$ cat src/rtl/alu_pkg.sv
// Shared definitions for the two-channel ALU arbiter: data width,
// opcode encoding and a small zero-detect helper.
package alu_pkg;

  localparam int DATA_W = 8;

  typedef enum logic [2:0] {
    OP_OR   = 3'b000,
    OP_AND  = 3'b001,
    OP_XOR  = 3'b010,
    OP_NOT  = 3'b011,
    OP_ADD  = 3'b100,
    OP_SUB  = 3'b101,
    OP_INCA = 3'b110,
    OP_INCB = 3'b111
  } alu_op_t;

  // True when every bit of the ALU result is clear.
  function automatic logic is_zero(input logic [DATA_W-1:0] value);
    return value == '0;
  endfunction

endpackage

$ cat src/rtl/alu_core.sv
// Purely combinational 8-bit ALU. Arithmetic results are truncated to
// DATA_W bits, so add, subtract and the increments all wrap modulo 256.
import alu_pkg::*;

module alu_core (
  input  logic [2:0]        op,
  input  logic [DATA_W-1:0] a,
  input  logic [DATA_W-1:0] b,
  output logic [DATA_W-1:0] s
);

  alu_op_t op_dec;

  assign op_dec = alu_op_t'(op);

  // Opcode decode; every encoding is defined, the default only guards X.
  always_comb begin
    s = '0;
    unique case (op_dec)
      OP_OR:   s = a | b;
      OP_AND:  s = a & b;
      OP_XOR:  s = a ^ b;
      OP_NOT:  s = ~a;
      OP_ADD:  s = a + b;
      OP_SUB:  s = a - b;
      OP_INCA: s = a + DATA_W'(1);
      OP_INCB: s = b + DATA_W'(1);
      default: s = '0;
    endcase
  end

endmodule

$ cat src/rtl/alu_arbiter_2ch.sv
// Round-robin arbiter in front of one shared ALU. Two requesters hand in
// (op, a, b) on valid/ready; the winner's operands go straight through the
// ALU and the answer lands in a one-entry result register that has its own
// valid/ready handshake. Per-requester counters tally consumed results.
import alu_pkg::*;

module alu_arbiter_2ch (
  input  logic              clk,
  input  logic              rst,
  input  logic [1:0]        req_valid,
  output logic [1:0]        req_ready,
  input  logic [2:0]        req0_op,
  input  logic [2:0]        req1_op,
  input  logic [DATA_W-1:0] req0_a,
  input  logic [DATA_W-1:0] req0_b,
  input  logic [DATA_W-1:0] req1_a,
  input  logic [DATA_W-1:0] req1_b,
  output logic              res_valid,
  input  logic              res_ready,
  output logic [DATA_W-1:0] res_data,
  output logic              res_id,
  output logic              res_zero,
  output logic [7:0]        busy_cnt0,
  output logic [7:0]        busy_cnt1
);

  logic              last_grant;
  logic [1:0]        grant;
  logic              free;
  logic              transfer;
  logic              consume;
  logic              sel;
  logic [2:0]        alu_op;
  logic [DATA_W-1:0] alu_a;
  logic [DATA_W-1:0] alu_b;
  logic [DATA_W-1:0] alu_s;

  // Grant the lone valid requester, or on contention the one that did not win last.
  always_comb begin
    grant = 2'b00;
    unique case (req_valid)
      2'b01:   grant = 2'b01;
      2'b10:   grant = 2'b10;
      2'b11:   grant = last_grant ? 2'b01 : 2'b10;
      default: grant = 2'b00;
    endcase
  end

  // The result slot can take a new entry when empty or being drained this cycle.
  // req_ready is forced low while reset is held so nothing looks accepted.
  always_comb begin
    free      = !res_valid || res_ready;
    req_ready = rst ? 2'b00 : (grant & {2{free}});
    transfer  = |(req_valid & req_ready);
    consume   = res_valid && res_ready;
    sel       = grant[1];
  end

  // Steer the granted requester's operation into the single ALU.
  always_comb begin
    alu_op = req0_op;
    alu_a  = req0_a;
    alu_b  = req0_b;
    if (sel) begin
      alu_op = req1_op;
      alu_a  = req1_a;
      alu_b  = req1_b;
    end
  end

  alu_core u_alu_core (
    .op (alu_op),
    .a  (alu_a),
    .b  (alu_b),
    .s  (alu_s)
  );

  // One-entry result register: load on accept, otherwise empty when consumed.
  always_ff @(posedge clk or posedge rst) begin
    if (rst) begin
      res_valid <= 1'b0;
      res_data  <= '0;
      res_id    <= 1'b0;
      res_zero  <= 1'b0;
    end else if (transfer) begin
      res_valid <= 1'b1;
      res_data  <= alu_s;
      res_id    <= sel;
      res_zero  <= is_zero(alu_s);
    end else if (consume) begin
      res_valid <= 1'b0;
    end
  end

  // Remember who won last; reset to 1 so requester 0 takes the first tie.
  always_ff @(posedge clk or posedge rst) begin
    if (rst) begin
      last_grant <= 1'b1;
    end else if (transfer) begin
      last_grant <= sel;
    end
  end

  // Count consumed results against the requester that produced them.
  always_ff @(posedge clk or posedge rst) begin
    if (rst) begin
      busy_cnt0 <= 8'd0;
      busy_cnt1 <= 8'd0;
    end else if (consume) begin
      if (res_id) begin
        busy_cnt1 <= busy_cnt1 + 8'd1;
      end else begin
        busy_cnt0 <= busy_cnt0 + 8'd1;
      end
    end
  end

endmodule

$ cat config.mk
export PLATFORM = asap7
export DESIGN_NAME = alu_arbiter_2ch
export DESIGN_NICKNAME = d
export VERILOG_FILES = /design/src/rtl/alu_pkg.sv /design/src/rtl/alu_core.sv /design/src/rtl/alu_arbiter_2ch.sv
export SDC_FILE = /design/constraint.sdc
export NUM_CORES = 1
export LEC_CHECK = 0
export BUFFER_PORTS_ARGS = -buffer_cell BUFx2_ASAP7_75t_R
export CORE_MARGIN = 2.5
export CORE_UTILIZATION = 51
export CORNER = BC
export DETAILED_ROUTE_END_ITERATION = 10
export GPL_ROUTABILITY_DRIVEN = 0
export GPL_TIMING_DRIVEN = 0
export HOLD_SLACK_MARGIN = 2.0
export PLACE_DENSITY = 0.79
export SETUP_SLACK_MARGIN = 10.0
export SLEW_MARGIN = 0
export SYNTH_ARGS = -nofsm -noshare
export SYNTH_HDL_FRONTEND = slang
export SYNTH_HIERARCHICAL = 1
export SYNTH_MINIMUM_KEEP_SIZE = 0
export SYNTH_SLANG_ARGS = --single-unit
$ cat constraint.sdc
# times in ps, capacitances in fF
create_clock -name clk -period 410 [get_ports clk]
set_input_delay 20.5 -clock clk [delete_from_list [all_inputs] [get_ports clk]]
set_output_delay 20.5 -clock clk [all_outputs]
set_load 1 [all_outputs]
Yosys cells after proc, flatten, opt, wreduce, memory -nomap -nowiden. Cells that the tools add are included.

Register bits: 28. Input bits: 43. Output and inout bits: 29. Word-level logic and storage cells: 48.

$add $sub $neg: 6. Equality and inequality tests: 10. Multiplexer cells: 9. Bitwise operators: 7. Reduce and logical (&&, ||, !) cells: 9.

Operators with widths (number): 8-bit case mux with 8 select lines (1); 8-bit by 1-bit adder with 8-bit output, second input constant (4); 8-bit 2-to-1 mux (2); 3-bit equality test, second input constant (4); 8-bit adder (1); 8-bit bitwise AND (1); 8-bit logical NOT (1); 8-bit NOT (1); 8-bit OR (1); 8-bit subtractor (1); 8-bit bitwise XOR (1); 3-bit by 2-bit equality test with 1-bit output, second input constant (2); 2-bit case mux with 3 select lines (1); 2-bit bitwise AND (2); 2-bit equality test, second input constant (2); 2-bit 2-to-1 mux (2); 2-bit AND reduction (2); 3-bit by 1-bit equality test with 1-bit output, second input constant (1); 3-bit logical NOT (1); 3-bit 2-to-1 mux (1); 2-bit by 1-bit equality test with 1-bit output, second input constant (1); 1-bit 2-to-1 mux (2); 2-bit nonzero test (1); 2-bit OR reduction (1); 4 further kinds (4).

Depth between registers and ports, before layout. Gate-level depths: netlist (run 1).

Depth after elaboration: 7. Gate-level depth with buffers: 21. Mapped depth without buffers: 20.

By module. Netlist (run 1), hierarchy kept.

Modules (own cells, without submodules): alu_arbiter_2ch (times used 1, cells an instance 171, area an instance 23.226 µm², sequential area each 10.614 µm²); alu_core (times used 1, cells an instance 182, area an instance 21.010 µm², sequential area each 0.000 µm²).

Worst setup path before layout (run 1). Ideal clock, no wire load.

Path kind: register -> register. Start: register last_grant. End: register res_zero. Library setup time: 14.8 ps. Arrival time: 446.1 ps. Setup slack: -50.9 ps. Cell stages (with the launch flop): 21. Path buffers: 2. Cell sequence: DFFASRHQNx1 -> OA21x2 -> BUFx2 -> AND2x2 -> AO21x1 -> BUFx4f -> OR3x1 -> AND2x2 -> XNOR2x2 -> FAx1 -> INVx1 -> FAx1 -> INVx1 -> AO211x2 -> AND4x1 -> AO221x1 -> OA33x2 -> OR4x1 -> OR5x1 -> NOR2x1 -> AO21x1.

Cells in the longest elaborated chain, start to end: 6. Elaborated cells between the ends (all ways): 27. Those cells by class: add/sub: 4; eq/ne: 7; mux: 7; bitwise: 6; reduce/logical: 3.

RTL lines: from (decl) (line alu_arbiter_2ch.sv:27) `logic last_grant;`; from (signal assigned) (line alu_arbiter_2ch.sv:100) `last_grant <= sel;`; 2-bit 2-to-1 mux (*) (line alu_arbiter_2ch.sv:44) `2'b11: grant = last_grant ? 2'b01 : 2'b10;`; 2-bit case mux with 3 select lines (*) (line alu_arbiter_2ch.sv:41) `unique case (req_valid)`; 3-bit 2-to-1 mux (*) (line alu_arbiter_2ch.sv:64) `if (sel) begin`; net alu_op[1] (line alu_arbiter_2ch.sv:33) `logic [2:0] alu_op;`; 3-bit equality test, or another cell as far along (line alu_core.sv:19) `unique case (op_dec)`; 8-bit case mux with 8 select lines (*) (line alu_core.sv:19); net alu_s[7] (line alu_arbiter_2ch.sv:36) `logic [DATA_W-1:0] alu_s;`; 8-bit logical NOT (*) (line alu_pkg.sv:20) `return value == '0;`; to (signal assigned) (line alu_arbiter_2ch.sv:89) `res_zero <= is_zero(alu_s);`; to (decl) (line alu_arbiter_2ch.sv:22) `output logic res_zero,`.

The timed path passes the listed nets; every way through them passes the cells marked *. A chain may end at the register's enable or synchronous reset.

Worst setup path in the final report (run 1). Same ends and word-level chain as after synthesis.

==> summary.md, run 1 <==
| Metric | Value |
|---|---|
| Outcome | finished, violations left |
| Failing checks | setup timing |
| PwrDens | 12860 nW/µm² |
| Hold Startpoint | rst |
| Final ANT Viol Nets | 0 |
| Fin Clk Skew | 6.355 ps |
| DIE AREA | 204.9 µm² |
| Worst-skew pair later-pin latency | 41 ps |
| Reg2Reg Depth | 20 |
| Initial DRT Pass Iterations | 4 |
| CTS tree | built |
| Hold depth | 4 |
| Final Max Tran Viols | 0 |
| Drt initial violations | 44 |
| Unique masters post-synth | 47 |
| Ratio of cells with drive above 1 in the final layout | 0.4883 |
| Area Overhead vs Synth | 23.14% |
| H-tree depth | 1 |
| Post-Route WL | 999 µm |
| CTS Buf Count | 3 |
| FFs w/ async S/R, synth | 1.000 |
| Clk sink count | 28 |
| PnR worst setup slack | -26.63 ps |
| Cell taking the most area after synthesis | DFFASRHQNx1 |
| Yosys reg bits | 28 |
| # DRC | 0 |
| Diodes inserted | 0 |
| M3 wire length | 460 µm |
| RR Endpoint | res_zero |
| CP endpoint kind | register |
| Compound-Gate Fraction of Synth Area | 0.2703 |
| Dpl hpwl | 851.1 µm |
| Sequential area share after synthesis | 0.2399 |
| GRT Resource Usage Total | 0.05706 |
| Adder-Cell Fraction of Synth Area | 0.01220 |
| CTS root buf | BUFx2 |
| Die Ht | 14.31 µm |
| # IOs | 72 |
| Via count | 3543 |
| Crit-path slowest cell | DFFASRHQNx1 |
| GRT overflow | 0 |
| Core area | 82.27 µm² |
| Leakage power | 31.27 nW |
| TNS Setup | -26.63 ps |
| Avg Cell Area, Syn | 0.1253 µm² |
| Worst-Margin Slew | 172.3 ps |
| Chip Width | 14.31 µm |
| Crit path DAT | 462 ps |
| CP startpoint kind | register |
| Worst r2r src | last_grant |
| Worst path bufs/invs | 4 |
| Cell Rows | 33 |
| Peak VDD IR | 3.517 mV |
| Post-Syn Area | 44.24 µm² |
| WP data required | 435 ps |
| Kind of critical path | register to register |
| Routed M2 length | 371 µm |
| Inst Count DP | 517 |
| Cell family with most CP delay | simple AND/OR/NAND/NOR gates |
| Worst-path cell chain | OA21x2, BUFx6f, AND2x4, AO21x2, BUFx6f, OR3x1, AND2x2, XNOR2x2, FAx1, INVx1, FAx1, INVx1, AO211x2, AND4x1, AO221x1, OA33x2, OR4x1, OR5x1, NOR2x1, AO21x1 |
| Nets | 517 |
| F_max | 2290 MHz |
| Fin crit share | 1.065 |
| Avg WL per Cell | 1.860 µm |
| Final hold viol count | 0 |
| Top_reg_cell synth | DFFASRHQNx1 |
| Max-Cap Viols | 0 |
| Cell Count, Final, Fillers Out | 537 |
| Port Buffers | 71 |
| Worst slew margin | 0.4616 |
| Pre-CTS setup slack | -58.86 ps |
| Yosys warns | 33 |
| Area after DPL | 52.79 µm² |
| Max Root-Sink Buffers | 2 |
| Hold path endpoint | res_id |
| WHS | 8.187 ps |
| Final min period | 436.6 ps |
| Vias in the first global route | 3283 |
| Final instance area | 54.47 µm² |
| First-pass GRT wire length | 1611 µm |
| Routed vias/inst | 6.598 |
| Largest net degree at the start of global routing | 29 |
| Starting Density | 0.5377 |
| Synth top area share | 0.2399 |
| Clock-pin slew on the worst setup and hold paths | 39 ps |
| Final Setup Violations | 1 |
| Most common cell in the synthesized netlist | INVx1 |
| Syn Inst Count | 353 |
| Post-synthesis simple-gate area fraction | 0.2577 |
| DR WL M4 | 143 µm |
| Xor/xnor share of the synthesized area | 0.1325 |
| Crit-path max FO | 4 |
| Top cells by count, synth | INVx1 (42), AND2x2 (37), AO21x1 (34) |
| CP peak stage delay | 50 ps |
| Unrepaired setup endpoints after global routing | true |
| HP Class | primary input to register |
| Main combinational cell family by area after synthesis | compound AO/OA/AOI/OAI gates |
| Worst R2R Setup Slack | -27 ps |
| Synth top area cells | DFFASRHQNx1 (24%), XNOR2x2 (9.8%), AND2x2 (7.3%), AO21x1 (6.7%), OA21x2 (4.8%) |
==> cells in the final DEF, fill, tap and decap left out, types with 2 or more instances in the layout <==
| cell type | netlist | final |
|---|---|---|
| BUFx2 | 12 | 87 |
| INVx1 | 42 | 42 |
| AND2x2 | 37 | 36 |
| AO21x1 | 34 | 31 |
| DFFASRHQNx1 | 28 | 28 |
| TIEHIx1 | 1 | 28 |
| XNOR2x2 | 27 | 27 |
| NAND2x1 | 21 | 21 |
| OA21x2 | 21 | 21 |
| BUFx3 | 1 | 14 |
| NOR2x1 | 11 | 11 |
| OR3x1 | 10 | 10 |
| AND4x1 | 8 | 8 |
| AND3x1 | 7 | 7 |
| OR5x1 | 7 | 7 |
| OAI22x1 | 7 | 7 |
| OR4x1 | 6 | 6 |
| BUFx6f | 3 | 6 |
| OAI21x1 | 5 | 5 |
| OR2x2 | 5 | 5 |
| XNOR2x1 | 5 | 5 |
| AO21x2 | 2 | 5 |
| AO32x1 | 5 | 5 |
| OA33x2 | 4 | 4 |
| BUFx4f | 4 | 3 |
| NOR3x1 | 3 | 3 |
| AOI211x1 | 3 | 3 |
| XOR2x2 | 3 | 3 |
| NAND3x1 | 3 | 3 |
| AO221x1 | 3 | 3 |
| AO31x2 | 2 | 2 |
| OA31x2 | 2 | 2 |
| OA211x2 | 2 | 2 |
| AOI21x1 | 2 | 2 |
| OA22x2 | 2 | 2 |
| OA222x2 | 2 | 2 |
| FAx1 | 2 | 2 |
==> flip-flops by register name, indices dropped and copies added (netlist names) <==
name        cells
busy_cnt0       8
busy_cnt1       8
last_grant      1
res_data        8
res_id          1
res_valid       1
res_zero        1
==> power by group <==
part | internal (mW) | switching (mW)
logic | 0.250 | 0.202
clock network | 0.0116 | 0.0321
registers | 0.162 | 0.0430
==> how the worst max path moves through the flow <==
stage,start,end,slack (ps),cells after the start
after global routing,last_grant,res_zero,-40,20
after global placement,last_grant,res_zero,-59,20
final,last_grant,res_zero,-27,20
after detailed placement,last_grant,res_zero,-59,20
after floorplan,last_grant,res_zero,-33,20
after CTS,last_grant,res_zero,-23,20
==> area by class of cell <==
cell class              instances  area (µm²)
tie cells                      28       1.225
multi-input cells             260       29.86
fillers                       471       27.80
clock buffers                   3      0.2187
inverters                      44       1.983
repair buffers                 87       6.503
plain buffers                  20       2.070
flip-flops and latches         28       10.61
well taps                      66       1.925
clock inverters                 1     0.07290
==> logic make-up after synthesis <==
group	count (synthesis)
other cells	1
simple gates	120
buf+inv	64
fa+ha+maj	3
flops	28
xor+xnor	36
compound gates	101
==> tightest hold or removal path, delay by kind of cell <==
family | cells | cell delay (ps)
AOI/OAI and AO/OA | 1 | 8
buffers and inverters | 2 | 25
and+or+nand+nor | 1 | 12
==> per-stage QoR <==
step                total power [mW]    util
finish                        0.7007  0.6621
global route                  0.7286  0.6621
CTS                           0.7040  0.6621
detailed placement            0.6498  0.6417
global placement              0.6446  0.6417
floorplan                     0.5576       -
==> metal layers <==
layer / vias up / global-route usage / share of wire
M7: - / 0 / 0
M6: 0 / 0 / 0
M5: 0 / 0.01177 / 0.025
M4: 27 / 0.03261 / 0.14
M3: 194 / 0.1110 / 0.46
M2: 1891 / 0.1220 / 0.37
M1: 1431 / - / -
==> timing repair <==
action | 4_1_cts | 5_1_grt
setup buffers | 11 | 0
endpoints found under the hold margin | 3 | 0
hold buffers | 5 | 0
resized for setup | 4 | 0
endpoints found under the setup margin | 3 | 1
pin swaps | 4 | 0
Power figures use the tool's default switching activity.
==> inputs of run 2 (changes only) <==
--- a/config.mk
+++ b/config.mk
@@ -14,7 +14,6 @@
 export GPL_TIMING_DRIVEN = 0
 export HOLD_SLACK_MARGIN = 2.0
 export PLACE_DENSITY = 0.79
-export SETUP_SLACK_MARGIN = 10.0
 export SLEW_MARGIN = 0
 export SYNTH_ARGS = -nofsm -noshare
 export SYNTH_HDL_FRONTEND = slang
==> run 2 against run 1 <==
  * The flow still finishes with violations (setup timing)
  * Die area is the same
  * Worst hold slack is essentially flat
  * Via count grew 0.25%
  * Final area is the same
  * Routed wire length shrank 0.20%
==> summary.md, run 2 (synthesis gave the netlist of run 1 again) <==
| Metric | Value |
|---|---|
| RR Endpoint | res_zero |
| CTS Buf Count | 3 |
| Starting Density | 0.5377 |
| Avg WL per Cell | 1.857 µm |
| CP startpoint kind | register |
| Outcome | finished, violations left |
| Final instance area | 54.47 µm² |
| Hold depth | 4 |
| Leakage power | 31.27 nW |
| Diodes inserted | 0 |
| Final hold viol count | 0 |
| Drt initial violations | 53 |
| Initial DRT Pass Iterations | 4 |
| Vias in the first global route | 3288 |
| First-pass GRT wire length | 1609 µm |
| Ratio of cells with drive above 1 in the final layout | 0.4883 |
| CP endpoint kind | register |
| Cell Rows | 33 |
| Worst-Margin Slew | 171.5 ps |
| Fin util | 0.6621 |
| Crit-path max FO | 4 |
| Largest registers | busy_cnt0 x8, busy_cnt1 x8, res_data x8 |
| Crit path DAT | 461 ps |
| Largest net degree at the start of global routing | 29 |
| GRT Resource Usage Total | 0.05699 |
| Worst-skew pair later-pin latency | 40 ps |
| Worst setup path end | res_zero |
| F_max | 2294 MHz |
| Max-Cap Viols | 0 |
| Final Setup Violations | 1 |
| CTS tree | built |
| Dpl hpwl | 851.1 µm |
| HP Class | primary input to register |
| Port Buffers | 71 |
| Area Overhead vs Synth | 23.14% |
| PwrDens | 12850 nW/µm² |
| GRT overflow | 0 |
| Crit path launch | last_grant |
| Kind of critical path | register to register |
| Area after DPL | 52.79 µm² |
| Commonest cells after routing, fill and taps aside | BUFx2 (87), INVx1 (42), AND2x2 (36), AO21x1 (31) |
| Unrepaired setup endpoints after global routing | true |
| DIE AREA | 204.9 µm² |
| # DRC | 0 |
| Chip Width | 14.31 µm |
| Core area | 82.27 µm² |
| Worst r2r src | last_grant |
| Max Root-Sink Buffers | 2 |
| Reg2Reg Depth | 20 |
| Nets | 517 |
| Final min period | 436.0 ps |
| Fin Clk Skew | 6.145 ps |
| Fin crit share | 1.063 |
| Die Ht | 14.31 µm |
| Routed vias/inst | 6.615 |
| Inst Count DP | 517 |
| Most common cell after layout, fill and taps aside | BUFx2 |
| PnR worst setup slack | -25.99 ps |
| # IOs | 72 |
| WP data required | 435 ps |
| TNS Setup | -25.99 ps |
| Cell Count, Final, Fillers Out | 537 |
| Clk sink count | 28 |
| Final Max Tran Viols | 0 |
| Peak VDD IR | 3.515 mV |
| Via count | 3552 |
| CTS root buf | BUFx2 |
| Worst slew margin | 0.4640 |
| Worst R2R Setup Slack | -26 ps |
| H-tree depth | 1 |
| Clock-pin slew on the worst setup and hold paths | 39 ps |
| Final ANT Viol Nets | 0 |
| Failing checks | setup timing |
| Post-Route WL | 997 µm |
| Pwr Total | 0.6999 mW |
-- run 2: cell counts in the layout (fill, tap and decap cells not counted) --
Identical to the previous run, type by type.
-- run 2: worst min-delay path by stage --
stage	from	endpoint	slack [ps]
2_1_floorplan	res_ready	res_valid	16
3_3_place_gp	res_ready	res_valid	32
3_5_place_dp	res_ready	res_valid	33
4_1_cts	rst	res_id	10
5_1_grt	req_valid[0]	res_id	10
6_report	rst	res_id	8
-- run 2: metal layers --
layer,vias to the layer above,routed length [µm],part of all wire,track usage
M1,1430,-,-,-
M5,0,25,0.025,0.01196
M7,-,0,0,0
M4,25,147,0.15,0.03242
M3,206,458,0.46,0.1109
M2,1891,365,0.37,0.1218
M6,0,0,0,0
-- run 2: power by group --
part	switching, mW	internal, mW
clock	0.0317	0.0116
combinational	0.202	0.250
sequential	0.0427	0.162
total	0.276	0.424
-- run 2: area by class of cell --
| type | count | area (µm²) |
|---|---|---|
| Buffer | 20 | 2.070 |
| Clock buffer | 3 | 0.2187 |
| Clock inverter | 1 | 0.07290 |
| Fill cell | 477 | 27.80 |
| Inverter | 44 | 1.983 |
| Multi-Input combinational cell | 260 | 29.86 |
| Sequential cell | 28 | 10.61 |
| Tap cell | 66 | 1.925 |
| Tie cell | 28 | 1.225 |
| Timing Repair Buffer | 87 | 6.503 |
-- run 2: timing repair --
action / 4_1_cts / 5_1_grt
gates cloned: 0 / 0
pin swaps: 4 / 0
hold endpoints to repair: 3 / 0
endpoints found under the setup margin: 3 / 1
resized for setup: 4 / 0
hold buffers: 5 / 0
setup buffers: 11 / 0
-- run 2: metrics by stage --
step / hold WS [ps] / worst slack, ps
finish: 8.211 / -25.99
global route: 10.03 / -39.80
CTS: 10.01 / -22.94
detailed placement: 32.93 / -58.86
global placement: 32.40 / -59.08
floorplan: 16.16 / -33.25
-- run 2: critical path: stages (launching register included) --
cell and delay [ps]:
DFFASRHQNx1 50, OA21x2 23, BUFx6f 14, AND2x4 12, AO21x2 19, BUFx6f 13, OR3x1 22, AND2x2 17
XNOR2x2 20, FAx1 16, INVx1 16, FAx1 24, INVx1 12, AO211x2 23, AND4x1 15, AO221x1 21
OA33x2 27, OR4x1 24, OR5x1 28, NOR2x1 8, AO21x1 12
==> inputs of run 3 (changes only) <==
--- a/config.mk
+++ b/config.mk
@@ -7,14 +7,14 @@
 export LEC_CHECK = 0
 export BUFFER_PORTS_ARGS = -buffer_cell BUFx2_ASAP7_75t_R
 export CORE_MARGIN = 2.5
-export CORE_UTILIZATION = 51
+export CORE_UTILIZATION = 60
 export CORNER = BC
 export DETAILED_ROUTE_END_ITERATION = 10
 export GPL_ROUTABILITY_DRIVEN = 0
 export GPL_TIMING_DRIVEN = 0
 export HOLD_SLACK_MARGIN = 2.0
-export PLACE_DENSITY = 0.79
-export SLEW_MARGIN = 0
+export PLACE_DENSITY = 0.87
+export RECOVER_POWER = 25
 export SYNTH_ARGS = -nofsm -noshare
 export SYNTH_HDL_FRONTEND = slang
 export SYNTH_HIERARCHICAL = 1
==> constraint.sdc (replaced) <==
# times in ps, capacitances in fF
create_clock -name clk -period 550 [get_ports clk]
set_input_delay 27.5 -clock clk [delete_from_list [all_inputs] [get_ports clk]]
set_output_delay 27.5 -clock clk [all_outputs]
set_load 1 [all_outputs]
==> run 3 against run 2 <==
  * The run now ends clean
  * Largest cell class unchanged
  * Sequential share of layout area up 0.60 points
  * Critical path depth stayed put
  * Setup slack improved by 75 ps
  * Routed wire length decreased by 3.5%
==> summary.md, run 3 (synthesis gave the netlist of run 1 again) <==
| Metric | Value |
|---|---|
| Outcome | finished clean |
| Max-Cap Viols | 0 |
| Commonest cells after routing, fill and taps aside | BUFx2 (88), INVx1 (42), AND2x2 (37), AO21x1 (34) |
| DIE AREA | 184.6 µm² |
| Final min period | 501.4 ps |
| Hold Startpoint | res_ready |
| TNS Setup | 0 ps |
| Post-Route WL | 962 µm |
| # IOs | 72 |
| Unrepaired setup endpoints after global routing | false |
| First-pass GRT wire length | 1515 µm |
| CP endpoint kind | register |
| Largest net degree at the start of global routing | 29 |
| Worst-Margin Slew | 169.0 ps |
| Crit path DAT | 527 ps |
| Setup Buffers After CTS | 0 |
| Clk sink count | 28 |
| Final hold viol count | 0 |
| Worst-skew pair later-pin latency | 40 ps |
| Cell Count, Final, Fillers Out | 519 |
| Diodes inserted | 0 |
| Area Overhead vs Synth | 19.45% |
| Max Root-Sink Buffers | 2 |
| Crit-path max FO | 10 |
| CTS tree | built |
| HP Class | primary input to register |
| Port Buffers | 71 |
| GRT Resource Usage Total | 0.06181 |
| Vias in the first global route | 3165 |
| # resized after CTS | 0 |
| Pre-CTS setup slack | 61.81 ps |
| PwrDens | 9644 nW/µm² |
| H-tree depth | 1 |
| CTS Buf Count | 3 |
| Worst slew margin | 0.4720 |
| Fin Clk Skew | 5.360 ps |
| # DRC | 0 |
| Inst Count DP | 513 |
| Final Setup Violations | 0 |
| Chip Width | 13.59 µm |
| Avg WL per Cell | 1.854 µm |
| Ratio of cells with drive above 1 in the final layout | 0.4661 |
| Starting Density | 0.6194 |
| Final ANT Viol Nets | 0 |
| Most common cell after layout, fill and taps aside | BUFx2 |
| Routed vias/inst | 6.615 |
| Worst r2r src | last_grant |
| Drt initial violations | 41 |
| Crit path launch | last_grant |
| Leakage power | 29.91 nW |
| Worst R2R Setup Slack | 49 ps |
| F_max | 1995 MHz |
| CTS hold repair buffers | 1 |
| Dpl hpwl | 826.2 µm |
| Largest registers | busy_cnt0 x8, busy_cnt1 x8, res_data x8 |
| CP startpoint kind | register |
| GRT overflow | 0 |
| Initial DRT Pass Iterations | 4 |
| Fin crit share | 0.9116 |
| Nets | 503 |
| Via count | 3433 |
| Peak VDD IR | 1.969 mV |
| Kind of critical path | register to register |
| Clock-pin slew on the worst setup and hold paths | 37 ps |
| PnR worst setup slack | 48.63 ps |
| CTS root buf | BUFx2 |
| Core area | 71.41 µm² |
| Fin util | 0.7399 |
| Cell Rows | 31 |
| Die Ht | 13.59 µm |
| WP data required | 575 ps |
| Final Max Tran Viols | 0 |
-- run 3: where the power goes --
part / switching, mW / internal [mW]
Clock: 0.0234 / 0.00861
Sequential: 0.0322 / 0.121
Combinational: 0.147 / 0.177
Total: 0.203 / 0.307
-- run 3: final cells by class --
type,count,area (µm²)
multi-input cells,260,29.76
fillers,410,18.57
flip-flops and latches,28,10.61
repair buffers,73,5.322
inverters,44,1.954
plain buffers,20,1.866
well taps,62,1.808
tie cells,28,1.225
clock buffers,3,0.2187
clock inverters,1,0.07290
-- run 3: worst paths after layout --
path | end | cells after the start
worst max-delay path | res_zero | 20
worst min-delay path | res_valid | 3
worst max register to register | res_zero | 20
worst min register to register | busy_cnt1[7] | 2
max in group asynchronous | last_grant | 2
min in group asynchronous | busy_cnt0[2] | 2
-- run 3: worst max-delay path, cell delays in order (launching register included) --
cell	delay [ps]
DFFASRHQNx1	61
OA21x2	23
BUFx2	21
AND2x2	18
AO21x1	27
INVx2	24
OR3x1	22
AND2x2	17
XNOR2x2	27
FAx1	17
INVx1	19
FAx1	28
INVx1	11
AO211x2	23
AND4x1	14
AO221x1	21
OA33x2	27
OR4x1	27
OR5x1	34
NOR2x1	8
AO21x1	12
-- run 3: layer usage --
layer | vias to the layer above | global-route usage | wire length, µm | share of wire
M1 | 1402 | - | - | -
M2 | 1785 | 0.1283 | 350 | 0.36
M3 | 217 | 0.1195 | 433 | 0.45
M4 | 29 | 0.03615 | 145 | 0.15
M5 | 0 | 0.01776 | 33 | 0.034
M6 | 0 | 0 | 0 | 0
M7 | - | 0 | 0 | 0
-- run 3: per-stage QoR --
step	power [mW]	instance area, µm²	hold WS (ps)
after global routing	0.5302	52.84	2.884
after floorplan	0.4138	45.42	23.16
final	0.5096	52.84	5.705
after global placement	0.4769	52.40	39.56
after detailed placement	0.4813	52.40	39.71
after CTS	0.5122	52.77	3.441
